## config.mk

```make
export PLATFORM = ihp-sg13g2
export DESIGN_NAME = addr_delta_feeder
export DESIGN_NICKNAME = d
export VERILOG_FILES = /design/src/rtl/cache_sim_pkg.sv /design/src/rtl/addr_fifo.sv /design/src/rtl/addr_delta_feeder.sv
export SDC_FILE = /design/constraint.sdc
export NUM_CORES = 1
export LEC_CHECK = 0
export BUFFER_PORTS_ARGS = -buffer_cell sg13g2_buf_2
export CAP_MARGIN = 0
export CORE_ASPECT_RATIO = 0.5
export CORE_UTILIZATION = 61
export CTS_BUF_LIST = sg13g2_buf_16
export DETAILED_ROUTE_END_ITERATION = 8
export PLACE_DENSITY = 0.88
export SETUP_SLACK_MARGIN = 0.5
export SLEW_MARGIN = 5
export SYNTH_ARGS = -nofsm -noshare
export SYNTH_HDL_FRONTEND = slang
export SYNTH_HIERARCHICAL = 1
export SYNTH_SLANG_ARGS = --single-unit
```

## constraint.sdc

```tcl
create_clock -name clk -period 3.48 [get_ports clk]
set_clock_uncertainty 0.05 [all_clocks]
set_input_delay 0.174 -clock clk [delete_from_list [all_inputs] [get_ports clk]]
set_output_delay 0.174 -clock clk [all_outputs]
set_load 0.05 [all_outputs]
```

## src/rtl/cache_sim_pkg.sv

```systemverilog
// Shared definitions for the cache-simulation address path: feeder state
// encoding, default address width and a small state classification helper.
package cache_sim_pkg;

    localparam int ADDR_W_DEF = 32;

    typedef enum logic [1:0] {
        ST_IDLE   = 2'd0,
        ST_STREAM = 2'd1,
        ST_DRAIN  = 2'd2
    } feed_state_e;

    // True for the states in which new delta beats may be taken.
    function automatic logic accepting_state(input feed_state_e s);
        return (s == ST_IDLE) || (s == ST_STREAM);
    endfunction

endpackage

```

## src/rtl/addr_fifo.sv

```systemverilog
// Synchronous FIFO holding absolute addresses; power-of-two depth so the
// pointers wrap naturally, with level/full/empty status.
module addr_fifo #(
    parameter int WIDTH = 32,
    parameter int DEPTH = 8
) (
    input  logic                       clk,
    input  logic                       rst,
    input  logic                       push,
    input  logic [WIDTH-1:0]           push_data,
    input  logic                       pop,
    output logic [WIDTH-1:0]           head,
    output logic [$clog2(DEPTH):0]     level,
    output logic                       full,
    output logic                       empty
);

    localparam int PTR_W = $clog2(DEPTH);
    localparam int LVL_W = PTR_W + 1;

    logic [WIDTH-1:0] mem_r [DEPTH];
    logic [PTR_W-1:0] wr_ptr_r;
    logic [PTR_W-1:0] rd_ptr_r;
    logic [LVL_W-1:0] level_r;
    logic             push_s;
    logic             pop_s;

    assign full   = (level_r == LVL_W'(DEPTH));
    assign empty  = (level_r == LVL_W'(0));
    assign level  = level_r;
    assign push_s = push && !full;
    assign pop_s  = pop && !empty;
    // Drive zero rather than a stale slot when nothing is buffered.
    assign head   = empty ? {WIDTH{1'b0}} : mem_r[rd_ptr_r];

    // Pointer and occupancy bookkeeping.
    always_ff @(posedge clk) begin
        if (!rst) begin
            wr_ptr_r <= {PTR_W{1'b0}};
            rd_ptr_r <= {PTR_W{1'b0}};
            level_r  <= {LVL_W{1'b0}};
        end else begin
            if (push_s) begin
                wr_ptr_r <= wr_ptr_r + PTR_W'(1);
            end
            if (pop_s) begin
                rd_ptr_r <= rd_ptr_r + PTR_W'(1);
            end
            case ({push_s, pop_s})
                2'b10:   level_r <= level_r + LVL_W'(1);
                2'b01:   level_r <= level_r - LVL_W'(1);
                default: level_r <= level_r;
            endcase
        end
    end

    // Storage array write port.
    always_ff @(posedge clk) begin
        if (push_s) begin
            mem_r[wr_ptr_r] <= push_data;
        end
    end

endmodule

```

## src/rtl/addr_delta_feeder.sv

```systemverilog
// Turns a stream of signed address deltas into absolute addresses and
// buffers them for the cache, signalling when each trace has fully drained.
module addr_delta_feeder
    import cache_sim_pkg::*;
#(
    parameter int ADDR_W     = ADDR_W_DEF,
    parameter int FIFO_DEPTH = 8
) (
    input  logic                         clk,
    input  logic                         rst,
    input  logic                         delta_valid,
    input  logic [ADDR_W-1:0]            delta_in,
    input  logic                         delta_last,
    output logic                         delta_ready,
    output logic [ADDR_W-1:0]            addr,
    output logic                         addr_valid,
    input  logic                         addr_ready,
    output logic [$clog2(FIFO_DEPTH):0]  fifo_level,
    output logic [31:0]                  issued_count,
    output logic                         trace_done
);

    localparam int LVL_W = $clog2(FIFO_DEPTH) + 1;

    feed_state_e       state_r;
    feed_state_e       state_next_s;
    logic [ADDR_W-1:0] acc_r;
    logic [ADDR_W-1:0] acc_next_s;
    logic              ready_r;
    logic              ready_next_s;
    logic [31:0]       issued_r;
    logic              done_r;
    logic              done_next_s;
    logic [LVL_W-1:0]  level_s;
    logic [LVL_W-1:0]  level_next_s;
    logic              fifo_full_s;
    logic              fifo_empty_s;
    logic              accept_s;
    logic              pop_s;

    assign accept_s     = delta_valid && ready_r;
    assign pop_s        = addr_valid && addr_ready;
    assign addr_valid   = !fifo_empty_s;
    assign fifo_level   = level_s;
    assign delta_ready  = ready_r;
    assign issued_count = issued_r;
    assign trace_done   = done_r;

    addr_fifo #(
        .WIDTH (ADDR_W),
        .DEPTH (FIFO_DEPTH)
    ) u_fifo (
        .clk       (clk),
        .rst       (rst),
        .push      (accept_s && !fifo_full_s),
        .push_data (acc_next_s),
        .pop       (pop_s),
        .head      (addr),
        .level     (level_s),
        .full      (fifo_full_s),
        .empty     (fifo_empty_s)
    );

    // Next accumulator value, next state and the registered-ready lookahead.
    always_comb begin
        acc_next_s   = (state_r == ST_IDLE) ? delta_in : acc_r + delta_in;
        state_next_s = state_r;
        done_next_s  = 1'b0;
        case (state_r)
            ST_IDLE: begin
                if (accept_s) begin
                    state_next_s = delta_last ? ST_DRAIN : ST_STREAM;
                end else begin
                    state_next_s = ST_IDLE;
                end
            end
            ST_STREAM: begin
                if (accept_s && delta_last) begin
                    state_next_s = ST_DRAIN;
                end else begin
                    state_next_s = ST_STREAM;
                end
            end
            ST_DRAIN: begin
                if (fifo_empty_s) begin
                    state_next_s = ST_IDLE;
                    done_next_s  = 1'b1;
                end else begin
                    state_next_s = ST_DRAIN;
                end
            end
            default: begin
                state_next_s = ST_IDLE;
            end
        endcase
        case ({accept_s, pop_s})
            2'b10:   level_next_s = level_s + LVL_W'(1);
            2'b01:   level_next_s = level_s - LVL_W'(1);
            default: level_next_s = level_s;
        endcase
        // Ready is registered, so a pop while full re-opens it one cycle later.
        ready_next_s = accepting_state(state_next_s) &&
                       (level_next_s < LVL_W'(FIFO_DEPTH));
    end

    // Control state, accumulator and status registers.
    always_ff @(posedge clk) begin
        if (!rst) begin
            state_r  <= ST_IDLE;
            acc_r    <= {ADDR_W{1'b0}};
            ready_r  <= 1'b0;
            issued_r <= 32'd0;
            done_r   <= 1'b0;
        end else begin
            state_r <= state_next_s;
            if (accept_s) begin
                acc_r <= acc_next_s;
            end
            ready_r <= ready_next_s;
            if (pop_s) begin
                issued_r <= issued_r + 32'd1;
            end
            done_r <= done_next_s;
        end
    end

endmodule

```

* After elaboration in Yosys (flattened, before gate mapping)
Memory sizes are Yosys's and may differ from the RTL's. A register that Yosys moved wholly into a read port is not among the register bits. Index checks and enable logic that the tools add are counted.
Word-level totals: register bits 78, memories kept 1, output and inout port bits 71, logic and storage cells 53, bits in writable memories 256
Memory list:
- u_fifo.mem_r | words 8, width 32, rd ports 1, clocked after Yosys merged registers in 1, wr ports 1, line addr_fifo.sv:21 | logic [WIDTH-1:0] mem_r [DEPTH];
Cells by class: reductions and logical operators 15, order comparisons 1, eq/ne operators 8, add/subtract/negate cells 6, multiplexer cells 14
Operator list (number):
- $mux 32 | 2
- $add 32x1->32 const B | 1
- $add 32x32->32 | 1
- $pmux 4 s2 | 2
- $eq 2x1->1 const B | 4
- $mux 2 | 4
- $logic_and 1x1->1 | 7
- $add 3x1->3 const B | 2
- $eq 2x2->1 const B | 3
- $mux 3 | 2
- $pmux 2 s3 | 1
- $add 4x1->4 const B | 1
- $eq 4x4->1 const B | 1
- $logic_not 2->1 | 2
- $logic_not 4->1 | 1
- $lt 4x4->1 const B | 1
- $sub 4x1->4 const B | 1
- $mux 1 | 3
- $logic_not 1->1 | 2
- $reduce_and 2->1 | 1
- $reduce_bool 2->1 | 1
- $logic_or 1x1->1 | 1

* Longest topological paths before layout
Gate-level depths: netlist of run 1.
depth in word-level cells 7, depth in mapped cells 20, gate-level depth less buffers 14

* By module
Netlist of run 1, hierarchy kept.
By module, submodules not included:
- addr_fifo | cells an instance 811, times used 1, sequential area each 13178.0 µm², area each 22404.8 µm²
- addr_delta_feeder | cells an instance 747, times used 1, sequential area each 3331.2 µm², area each 9938.5 µm²

* Least setup slack after synthesis of run 1
No wires, ideal clock.
path type flip-flop to flip-flop, start point register u_fifo.level_r[3], in the netlist u_fifo/level[3], end point register issued_r[31], in the netlist issued_count[31], buffers on the path 6, stages on the path, launching flop included 21, slack 0.396 ns, setup time 0.121 ns, period minus slack after synthesis 3.084 ns, arrival time 2.913 ns, cells stage by stage dfrbpq_1 -> buf_4 -> or4_1 -> buf_1 -> inv_1 -> nor2b_2 -> buf_8 -> and4_1 -> buf_2 -> and4_1 -> buf_8 -> nand4_1 -> nor4_2 -> and4_2 -> and3_2 -> and4_1 -> buf_2 -> and4_2 -> nand2_2 -> xor2_1 -> nor2_2
Between the ends: word-level cells in the longest chain between the ends 3
Ends and longest elaborated chain:
- start, declared | line addr_fifo.sv:24 | logic [LVL_W-1:0] level_r;
- start signal, assigned | line addr_fifo.sv:41 | level_r <= {LVL_W{1'b0}};
- start signal, assigned | line addr_fifo.sv:50 | 2'b10: level_r <= level_r + LVL_W'(1);
- start signal, assigned | line addr_fifo.sv:51 | 2'b01: level_r <= level_r - LVL_W'(1);
- $logic_not 4->1 | line addr_fifo.sv:29 | assign empty = (level_r == LVL_W'(0));
- net fifo_empty_s | line addr_delta_feeder.sv:37 | logic fifo_empty_s;
- $logic_not 1->1 | line addr_delta_feeder.sv:43 | assign addr_valid = !fifo_empty_s;
- $logic_and 1x1->1 | line addr_delta_feeder.sv:42 | assign pop_s = addr_valid && addr_ready;
- net pop_s | line addr_delta_feeder.sv:39 | logic pop_s;
- end signal, assigned | line addr_delta_feeder.sv:121 | issued_r <= issued_r + 32'd1;
- end, declared | line addr_delta_feeder.sv:31 | logic [31:0] issued_r;
The timed path passes the listed nets, and every way through them passes these cells. A chain may end at the register's enable or synchronous reset.

* Worst setup path after layout of run 1
start point register u_fifo.level_r[0], in the netlist u_fifo/level[0], end point register issued_r[31], in the netlist issued_count[31]
Between the ends: word-level cells in the longest chain between the ends 3
Ends and longest elaborated chain (line):
- $logic_not 4->1 | addr_fifo.sv:29
- net fifo_empty_s | addr_delta_feeder.sv:37
- $logic_not 1->1 | addr_delta_feeder.sv:43
- $logic_and 1x1->1 | addr_delta_feeder.sv:42
The timed path passes the listed nets, and every way through them passes these cells.

==> results.cfg, run 1 <==
[power_and_ir_drop]
intPower_mw = 8.71
p_seq_share_pct = 56.4
powerDensity_nw_per_um2 = 279
p_switching_mw = 1.89
peakVddDrop_mv = 3.52
leakage_nw = 1140
p_comb_share_pct = 9.3
p_clk_share_pct = 34.3
swShare_pct = 17.8
power_mw = 10.6

[drt]
avgViaCountPerCell = 6.35
wl_per_cell_um = 31.3
drt.antenna.violating_nets = 0
drt_wl_total_mm = 63.7
drtIter0Drc = 993
detailroute.via_count = 12900
first_pass_iters = 5
drc = 0

[synth]
synth_top_area_cell = dfrbpq_1
synth_most_common_cell = dfrbpq_1
synthTopCellsByCount = dfrbpq_1 (337), mux2_1 (272), nor2_1 (138), buf_1 (103), nand2_1 (76)
syn_area_um2 = 32300
avgSynthCellArea_um2 = 20.8
synth_top_area_share_pct = 51.0
ys_types = 41
ys_seq_area_share_pct = 51.0
syn_inst = 1558
synth_area_leaders = dfrbpq_1 (51%), mux2_1 (15%), mux4_1 (7.5%)
ys_ff_latch = 337
ys_warn_count = 4
synth_top_flop_cell = dfrbpq_1

[critical_path]
max_stage_delay_ps = 260
startpoint = u_fifo/level[0]
worstReg2RegEnd = issued_count[31]
reg2reg_depth = 14
cp_max_fo = 8
cp_slowest_cell = dfrbpq_1
worstPathArrival_ps = 2960
crit_path_frequent_cell = and4_1
critical_path_class = reg2reg
crit_required_ps = 3590
worst_setup_path_start_kind = flip-flop
crit_end = issued_count[31]
r2r_start = u_fifo/level[0]
endpoint_kind = flip-flop
path_cells = or4_1 -> inv_1 -> nor2b_2 -> and4_1 -> and4_1 -> nand4_1 -> nor4_2 -> and4_2 -> and3_2 -> and4_1 -> and4_2 -> nand2_2 -> xor2_1 -> nor2_2
regToRegSetupSlack_ps = 620

[clock_network]
cts_buffers = 52
clk_path_buf_depth = 3
htreeDepth = 3
cts_tree = done
clock-sinks = 337
clk_latency_ps = 280
clkTransAtPathRegs_ps = 30
cts_root_buffer = buf_16

[global_route]
grt_pass1_wl_mm = 96.6
grt_antenna_before_repair = 0
grt_overflow = 0
grt_pass1_vias = 13100
grt_max_degree = 9
grt_use_total_pct = 11.5

[floorplanning]
die_x_um = 361
die_y_um = 198
dieArea_um2 = 71300
initial_core_util_pct = 62.7
tap_cells = 0
num_io_pins = 108
coreArea_um2 = 51600
row_count = 42

[layout]
diodes = 0
finalInstanceArea_um2 = 37900
num-nets-final = 2065
syn_to_final_growth_pct = 17.2
drive_above_1_share_pct = 9.30

[worst_hold_path]
hold_class = in2reg
hold_start = delta_last

[timing]
setup_viol = 0
layout_setup_ws_ps = 625
final-hold-violation-count = 0
fin_setup_tns_ps = 0
drv_fanout = 0
finalCriticalPeriod_ps = 2860
period_share_pct = 82.0
relSlewSlack_pct = 69.1
clock.fmax_mhz = 350
whs_ps = 95.8
slew_viol_final = 0
rsz0062_at_grt = no
worst_slew_pin_slew_ps = 775

[placement]
place_ws_ps = 588
placement.io_buffers = 107
dp_hpwl_mm = 43.7
placed_cell_area_um2 = 35200
gp_congestion = 0.488

[job]
maxCapViolCount = 0

[status]
status = finished clean
-- cell type report --
type	instances	area, um^2
fillers	1955	13700
repair buffers	235	1940
inverters	69	376
flip-flops and latches	337	16500
clock inverters	1	5.44
tie cells	337	2450
multi-input cells	996	14000
clock buffers	58	2630
-- worst min-delay path by stage --
stage                           end  cells after the start
finish                   state_r[0]                      4
floorplan           u_fifo/level[2]                      1
global route              acc_r[31]                      3
global placement         state_r[0]                      1
detailed placement       state_r[0]                      1
CTS                       acc_r[24]                      2
-- sequential cells by signal, indices dropped and copies added, names as in the netlist, named ones only --
register / count
u_fifo/mem_r: 256
acc_r: 32
u_fifo/wr_ptr_r: 3
state_r: 2
trace_done: 1
u_fifo/level: 4
u_fifo/rd_ptr_r: 3
issued_count: 32
delta_ready: 1
-- what timing repair did --
action / in CTS / in global routing
hold buffers: 0 / 1
endpoints found under the setup margin: 0 / 10
hold endpoints to repair: 0 / 2
setup buffers: 0 / 4
resized for setup: 0 / 0
-- layer usage --
layer   part of all wire (%)  GRT usage (%)  routed length (um)
Metal2                    54           29.7               34400
Metal3                    42           17.4               26500
Metal4                   4.2          0.338                2700
Metal5                 0.089              0                  57
-- per-stage QoR --
stage / std cells / utilization (%)
floorplan: 1893 / -
global route: 2033 / 73.5
detailed placement: 1969 / 68.3
global placement: 1969 / 68.3
finish: 2033 / 73.5
CTS: 2028 / 73.4
-- logic make-up (layout without fill, tap and decap cells) --
kind of cell              Yosys count  in the layout  synth area share [%]
other                               2            337                0.0449
buffers and inverters             223            363                  5.60
muxes                             336            336                  22.8
and+or+nand+nor                   388            388                  10.4
xor gates and xnor gates          109            109                  4.89
DFF                               337            337                  51.0
AOI/OAI and AO/OA                 163            163                  5.26
-- critical path: cells and delay by family, from the launching register on --
family | cells | cell delay, ps
flops | 1 | 260
xor+xnor | 1 | 100
simple gates | 12 | 2200
buf+inv | 1 | 120
-- power groups by stage --
stage	registers (mW)	logic, mW	clock network [mW]
after CTS	5.98	0.961	3.64
after global placement	5.99	0.906	0
after detailed placement	6.00	0.934	0
after floorplan	5.93	0.773	0
after global routing	6.01	1.06	3.78
final	5.98	0.984	3.63
-- cells in the final DEF (no fill, tap or decap), types with 13 or more instances in the layout --
cell type,instances
a221oi_1,14
dfrbpq_1,334
a21oi_1,24
nand2_1,76
or2_1,13
buf_16,58
inv_1,70
buf_2,110
mux4_1,64
xnor2_1,74
tiehi,337
nor2_1,138
nor3_1,35
and2_1,32
buf_1,122
xor2_1,35
mux2_1,272
a22oi_1,53
nand3_1,25
o21ai_1,59
Power figures use the tool's default switching activity.
==> run 2: changes to the inputs <==
CORE_UTILIZATION = 55   (was 61)
PLACE_DENSITY = 0.84   (was 0.88)
clock period = 2.4 ns   (was 3.48 ns; I/O delays follow)
==> results.cfg, run 2 (synthesis results as in run 1) <==
[status]
status = complete, but fails checks
violations = negative setup slack

[clock_network]
cts_buffers = 52
htreeDepth = 3
clk_latency_ps = 280
cts_root_buffer = buf_16
clock-sinks = 337
clkTransAtPathRegs_ps = 30
clk_path_buf_depth = 3
cts_tree = done

[placement]
gp_congestion = 0.456
post-place-cells = 2010
placement.io_buffers = 107
dp_hpwl_mm = 43.7
placed_cell_area_um2 = 35700

[critical_path]
endpoint_kind = flip-flop
crit_path_frequent_cell = buf_1
critPathTopFamily = buffers and inverters
crit_required_ps = 2500
critical_path_class = reg2reg
worstPathArrival_ps = 2690
cp_max_fo = 8
crit_buf_inv = 18
cp_slowest_cell = dfrbpq_2
worst_setup_path_start_kind = flip-flop
max_stage_delay_ps = 200

[timing]
relSlewSlack_pct = 85.8
fin_setup_tns_ps = -2590
setup_viol = 18
final-hold-violation-count = 0
layout_setup_ws_ps = -186
worst_slew_pin_slew_ps = 357
period_share_pct = 108
clock.fmax_mhz = 387
slew_viol_final = 0
rsz0062_at_grt = yes
drv_fanout = 0
finalCriticalPeriod_ps = 2590

[floorplanning]
coreArea_um2 = 56900
tap_cells = 0
num_io_pins = 108
dieArea_um2 = 78000
row_count = 44
die_x_um = 378
die_y_um = 206
initial_core_util_pct = 56.8

[layout]
layout_common_cells = tiehi (337), dfrbpq_1 (328), mux2_1 (272)
num-nets-final = 2270
layout_commonest_cell = tiehi
drive_above_1_share_pct = 17.0
finalInstanceArea_um2 = 40400
syn_to_final_growth_pct = 24.9
regMostFlops = u_fifo/mem_r
diodes = 0
finalNonFillerCells = 2238
largest_reg_flops = 256
filler_cell_count = 2155

[drt]
drtIter0Drc = 758
drt_wl_total_mm = 67.5
wl_metal3_mm = 27.2
avgViaCountPerCell = 6.11
drt.antenna.violating_nets = 0
dr_wl_metal4_mm = 4.11
detailroute.via_count = 13700
drc = 0
wl_metal2_mm = 36.1
wl_per_cell_um = 30.1
first_pass_iters = 5

[global_route]
grt_pass1_wl_mm = 98.8
grt_max_degree = 9
grt_antenna_before_repair = 0
grt_pass1_vias = 13600
grt_use_total_pct = 10.7
grt_overflow = 0

[worst_hold_path]
hold_class = in2reg

[power_and_ir_drop]
power_mw = 15.5
powerDensity_nw_per_um2 = 385
leakage_nw = 1380
peakVddDrop_mv = 3.28

[job]
maxCapViolCount = 0
## run 2: report_power, final
group          total, mW  internal (mW)  switching, mW
registers           8.65           8.41          0.242
clock network       5.25           3.51           1.74
logic               1.64          0.856          0.785
## run 2: cell type report
type                       instances  area (um^2)  area share, %
clock buffer                      58         2630           6.51
tie                              337         2450           6.05
multi-input combinational        996        14300           35.4
clock inverter                     1         5.44         0.0135
inverter                          69          401          0.992
sequential                       337        16500           40.9
timing repair buffer             440         4080           10.1
## run 2: worst min-delay path, cell delays in order
cell and delay, ps:
buf_2 90, a22oi_1 70, a21oi_1 70
## run 2: repair_timing
action                     CTS  global route
hold buffers                 1             1
setup endpoints to repair  290           314
pin swaps                   56            67
hold endpoints to repair     1             1
gates resized for setup     88           116
setup buffers              126            41
## run 2: path summary, 6_finish.rpt
path	startpoint	to	slack, ps	depth (start not counted)
setup / recovery	acc_r[1]	u_fifo/mem_r[0][3]	-190	25
hold / removal	delta_in[31]	acc_r[31]	50	3
setup reg to reg	acc_r[1]	u_fifo/mem_r[0][3]	-190	25
hold reg to reg	state_r[1]	state_r[0]	260	1
## run 2: metal layers
metal	vias up	global-route usage, %	share of wire (%)
Metal1	6763	-	-
Metal2	6347	27.4	54
Metal3	566	16.2	40
Metal4	8	0.457	6.1
Metal5	-	0	0.10
## run 2: per-stage QoR
step	utilization (%)	setup WS [ps]	hold WS [ps]
after CTS	69.5	153	0.417
final	71.0	-186	54.7
after global routing	71.0	-312	24.0
after detailed placement	62.6	-1.33	251
after floorplan	-	-436	160
after global placement	62.6	15.5	248
==> run 3: changes to the inputs <==
CORE_ASPECT_RATIO = not set   (was 0.5)
==> results.cfg, run 3 (synthesis results as in run 1) <==
[critical_path]
critical_path_class = reg2reg
max_stage_delay_ps = 210
crit_path_frequent_cell = buf_1
regToRegSetupSlack_ps = -130
critPathTopFamily = buffers and inverters
crit_buf_inv = 18
crit_required_ps = 2500
worstPathArrival_ps = 2630
worst_setup_path_start_kind = flip-flop
endpoint_kind = flip-flop
cp_max_fo = 8
cp_slowest_cell = dfrbpq_2

[layout]
diodes = 0
postLayoutCoreUtil_pct = 70.0
drive_above_1_share_pct = 17.0
regMostFlops = u_fifo/mem_r
layout_common_cells = tiehi (337), dfrbpq_1 (324), mux2_1 (272)
syn_to_final_growth_pct = 24.7
largest_reg_flops = 256
num-nets-final = 2248
layout_commonest_cell = tiehi
filler_cell_count = 2335

[floorplanning]
row_count = 63
die_x_um = 278
coreArea_um2 = 57600
num_io_pins = 108
die_y_um = 278
dieArea_um2 = 77000
initial_core_util_pct = 56.1
tap_cells = 0

[global_route]
grt_use_total_pct = 10.7
grt_pass1_wl_mm = 97.6
grt_antenna_before_repair = 0
grt_max_degree = 9
grt_overflow = 0
grt_pass1_vias = 13400

[drt]
wl_metal3_mm = 26.8
wl_per_cell_um = 29.7
detailroute.via_count = 13500
maxUsedRoutingLayer = Metal5
drc = 0
first_pass_iters = 5
drtIter0Drc = 960
avgViaCountPerCell = 6.10
drt_wl_total_mm = 65.9
drt.antenna.violating_nets = 0
wl_metal2_mm = 35.8
dr_wl_metal4_mm = 3.23

[timing]
period_share_pct = 105
layout_setup_ws_ps = -129
fin_setup_tns_ps = -1840
rsz0062_at_grt = yes
relSlewSlack_pct = 82.1
final-hold-violation-count = 0
worst_slew_pin_slew_ps = 450
setup_viol = 38
slew_viol_final = 0
drv_fanout = 0
clock.fmax_mhz = 395
finalCriticalPeriod_ps = 2530

[clock_network]
cts_tree = done
clock-sinks = 337
cts_buffers = 52
clk_path_buf_depth = 3
cts_root_buffer = buf_16
htreeDepth = 3
clkTransAtPathRegs_ps = 30
clk_latency_ps = 270

[placement]
place_ws_ps = -47.9
gp_congestion = 0.514
dp_hpwl_mm = 44.5
placement.io_buffers = 107

[power_and_ir_drop]
powerDensity_nw_per_um2 = 385
leakage_nw = 1400
peakVddDrop_mv = 5.82

[status]
status = complete, but fails checks
violations = negative setup slack

[job]
maxCapViolCount = 0

[worst_hold_path]
hold_class = in2reg
[run 3: final cells by class]
cell class | instances | area, um^2 | share of cell area (%)
Sequential cell | 337 | 16500 | 41.0
Timing Repair Buffer | 418 | 4060 | 10.1
Clock inverter | 1 | 5.44 | 0.0135
Clock buffer | 58 | 2630 | 6.52
Inverter | 69 | 403 | 0.999
Multi-Input combinational cell | 996 | 14300 | 35.3
Tie cell | 337 | 2450 | 6.06
[run 3: worst register-to-register path, stage by stage, from the launching register on]
cell	delay, ps
dfrbpq_2	210
a22oi_1	130
o21ai_1	150
buf_1	100
buf_1	60
buf_1	70
buf_1	60
buf_2	80
buf_8	80
buf_8	60
buf_8	60
buf_1	60
buf_1	60
buf_1	70
buf_2	80
buf_2	70
buf_2	70
buf_2	70
buf_1	70
buf_2	80
and2_1	100
xnor2_1	120
nand2_2	90
xnor2_1	130
buf_4	150
mux2_1	100
[run 3: path summary, 6_finish.rpt]
check,startpoint,to,cells after the start
max,acc_r[1],u_fifo/mem_r[2][3],25
min,delta_last,state_r[0],4
max reg2reg,acc_r[1],u_fifo/mem_r[2][3],25
min reg2reg,u_fifo/mem_r[7][26],u_fifo/mem_r[7][26],1
[run 3: repair_timing]
| item | CTS | global route |
|---|---|---|
| hold buffers | 1 | 0 |
| setup buffers | 100 | 59 |
| endpoints found under the hold margin | 3 | 0 |
| cloned | 0 | 0 |
| gates resized for setup | 85 | 112 |
| endpoints found under the setup margin | 295 | 309 |
| pin swaps | 66 | 72 |
[run 3: report_power, final]
group	switching (mW)	internal, mW
Sequential	0.250	8.41
Clock	1.72	3.51
Combinational	0.782	0.849
Total	2.75	12.8
[run 3: metrics by stage]
stage               total power, mW  hold WS [ps]  area, um^2  instances
floorplan                      9.74           160       34900       1893
global placement               10.0           245       35600       1997
detailed placement             10.1           258       35600       1997
CTS                            15.4          13.2       39400       2157
global route                   15.9          13.3       40300       2216
finish                         15.5          45.7       40300       2216
[run 3: layer usage]
metal / up-vias / track usage [%]
Metal5: - / 0
Metal3: 536 / 15.9
Metal2: 6251 / 27.9
Metal4: 7 / 0.442
Metal1: 6732 / -
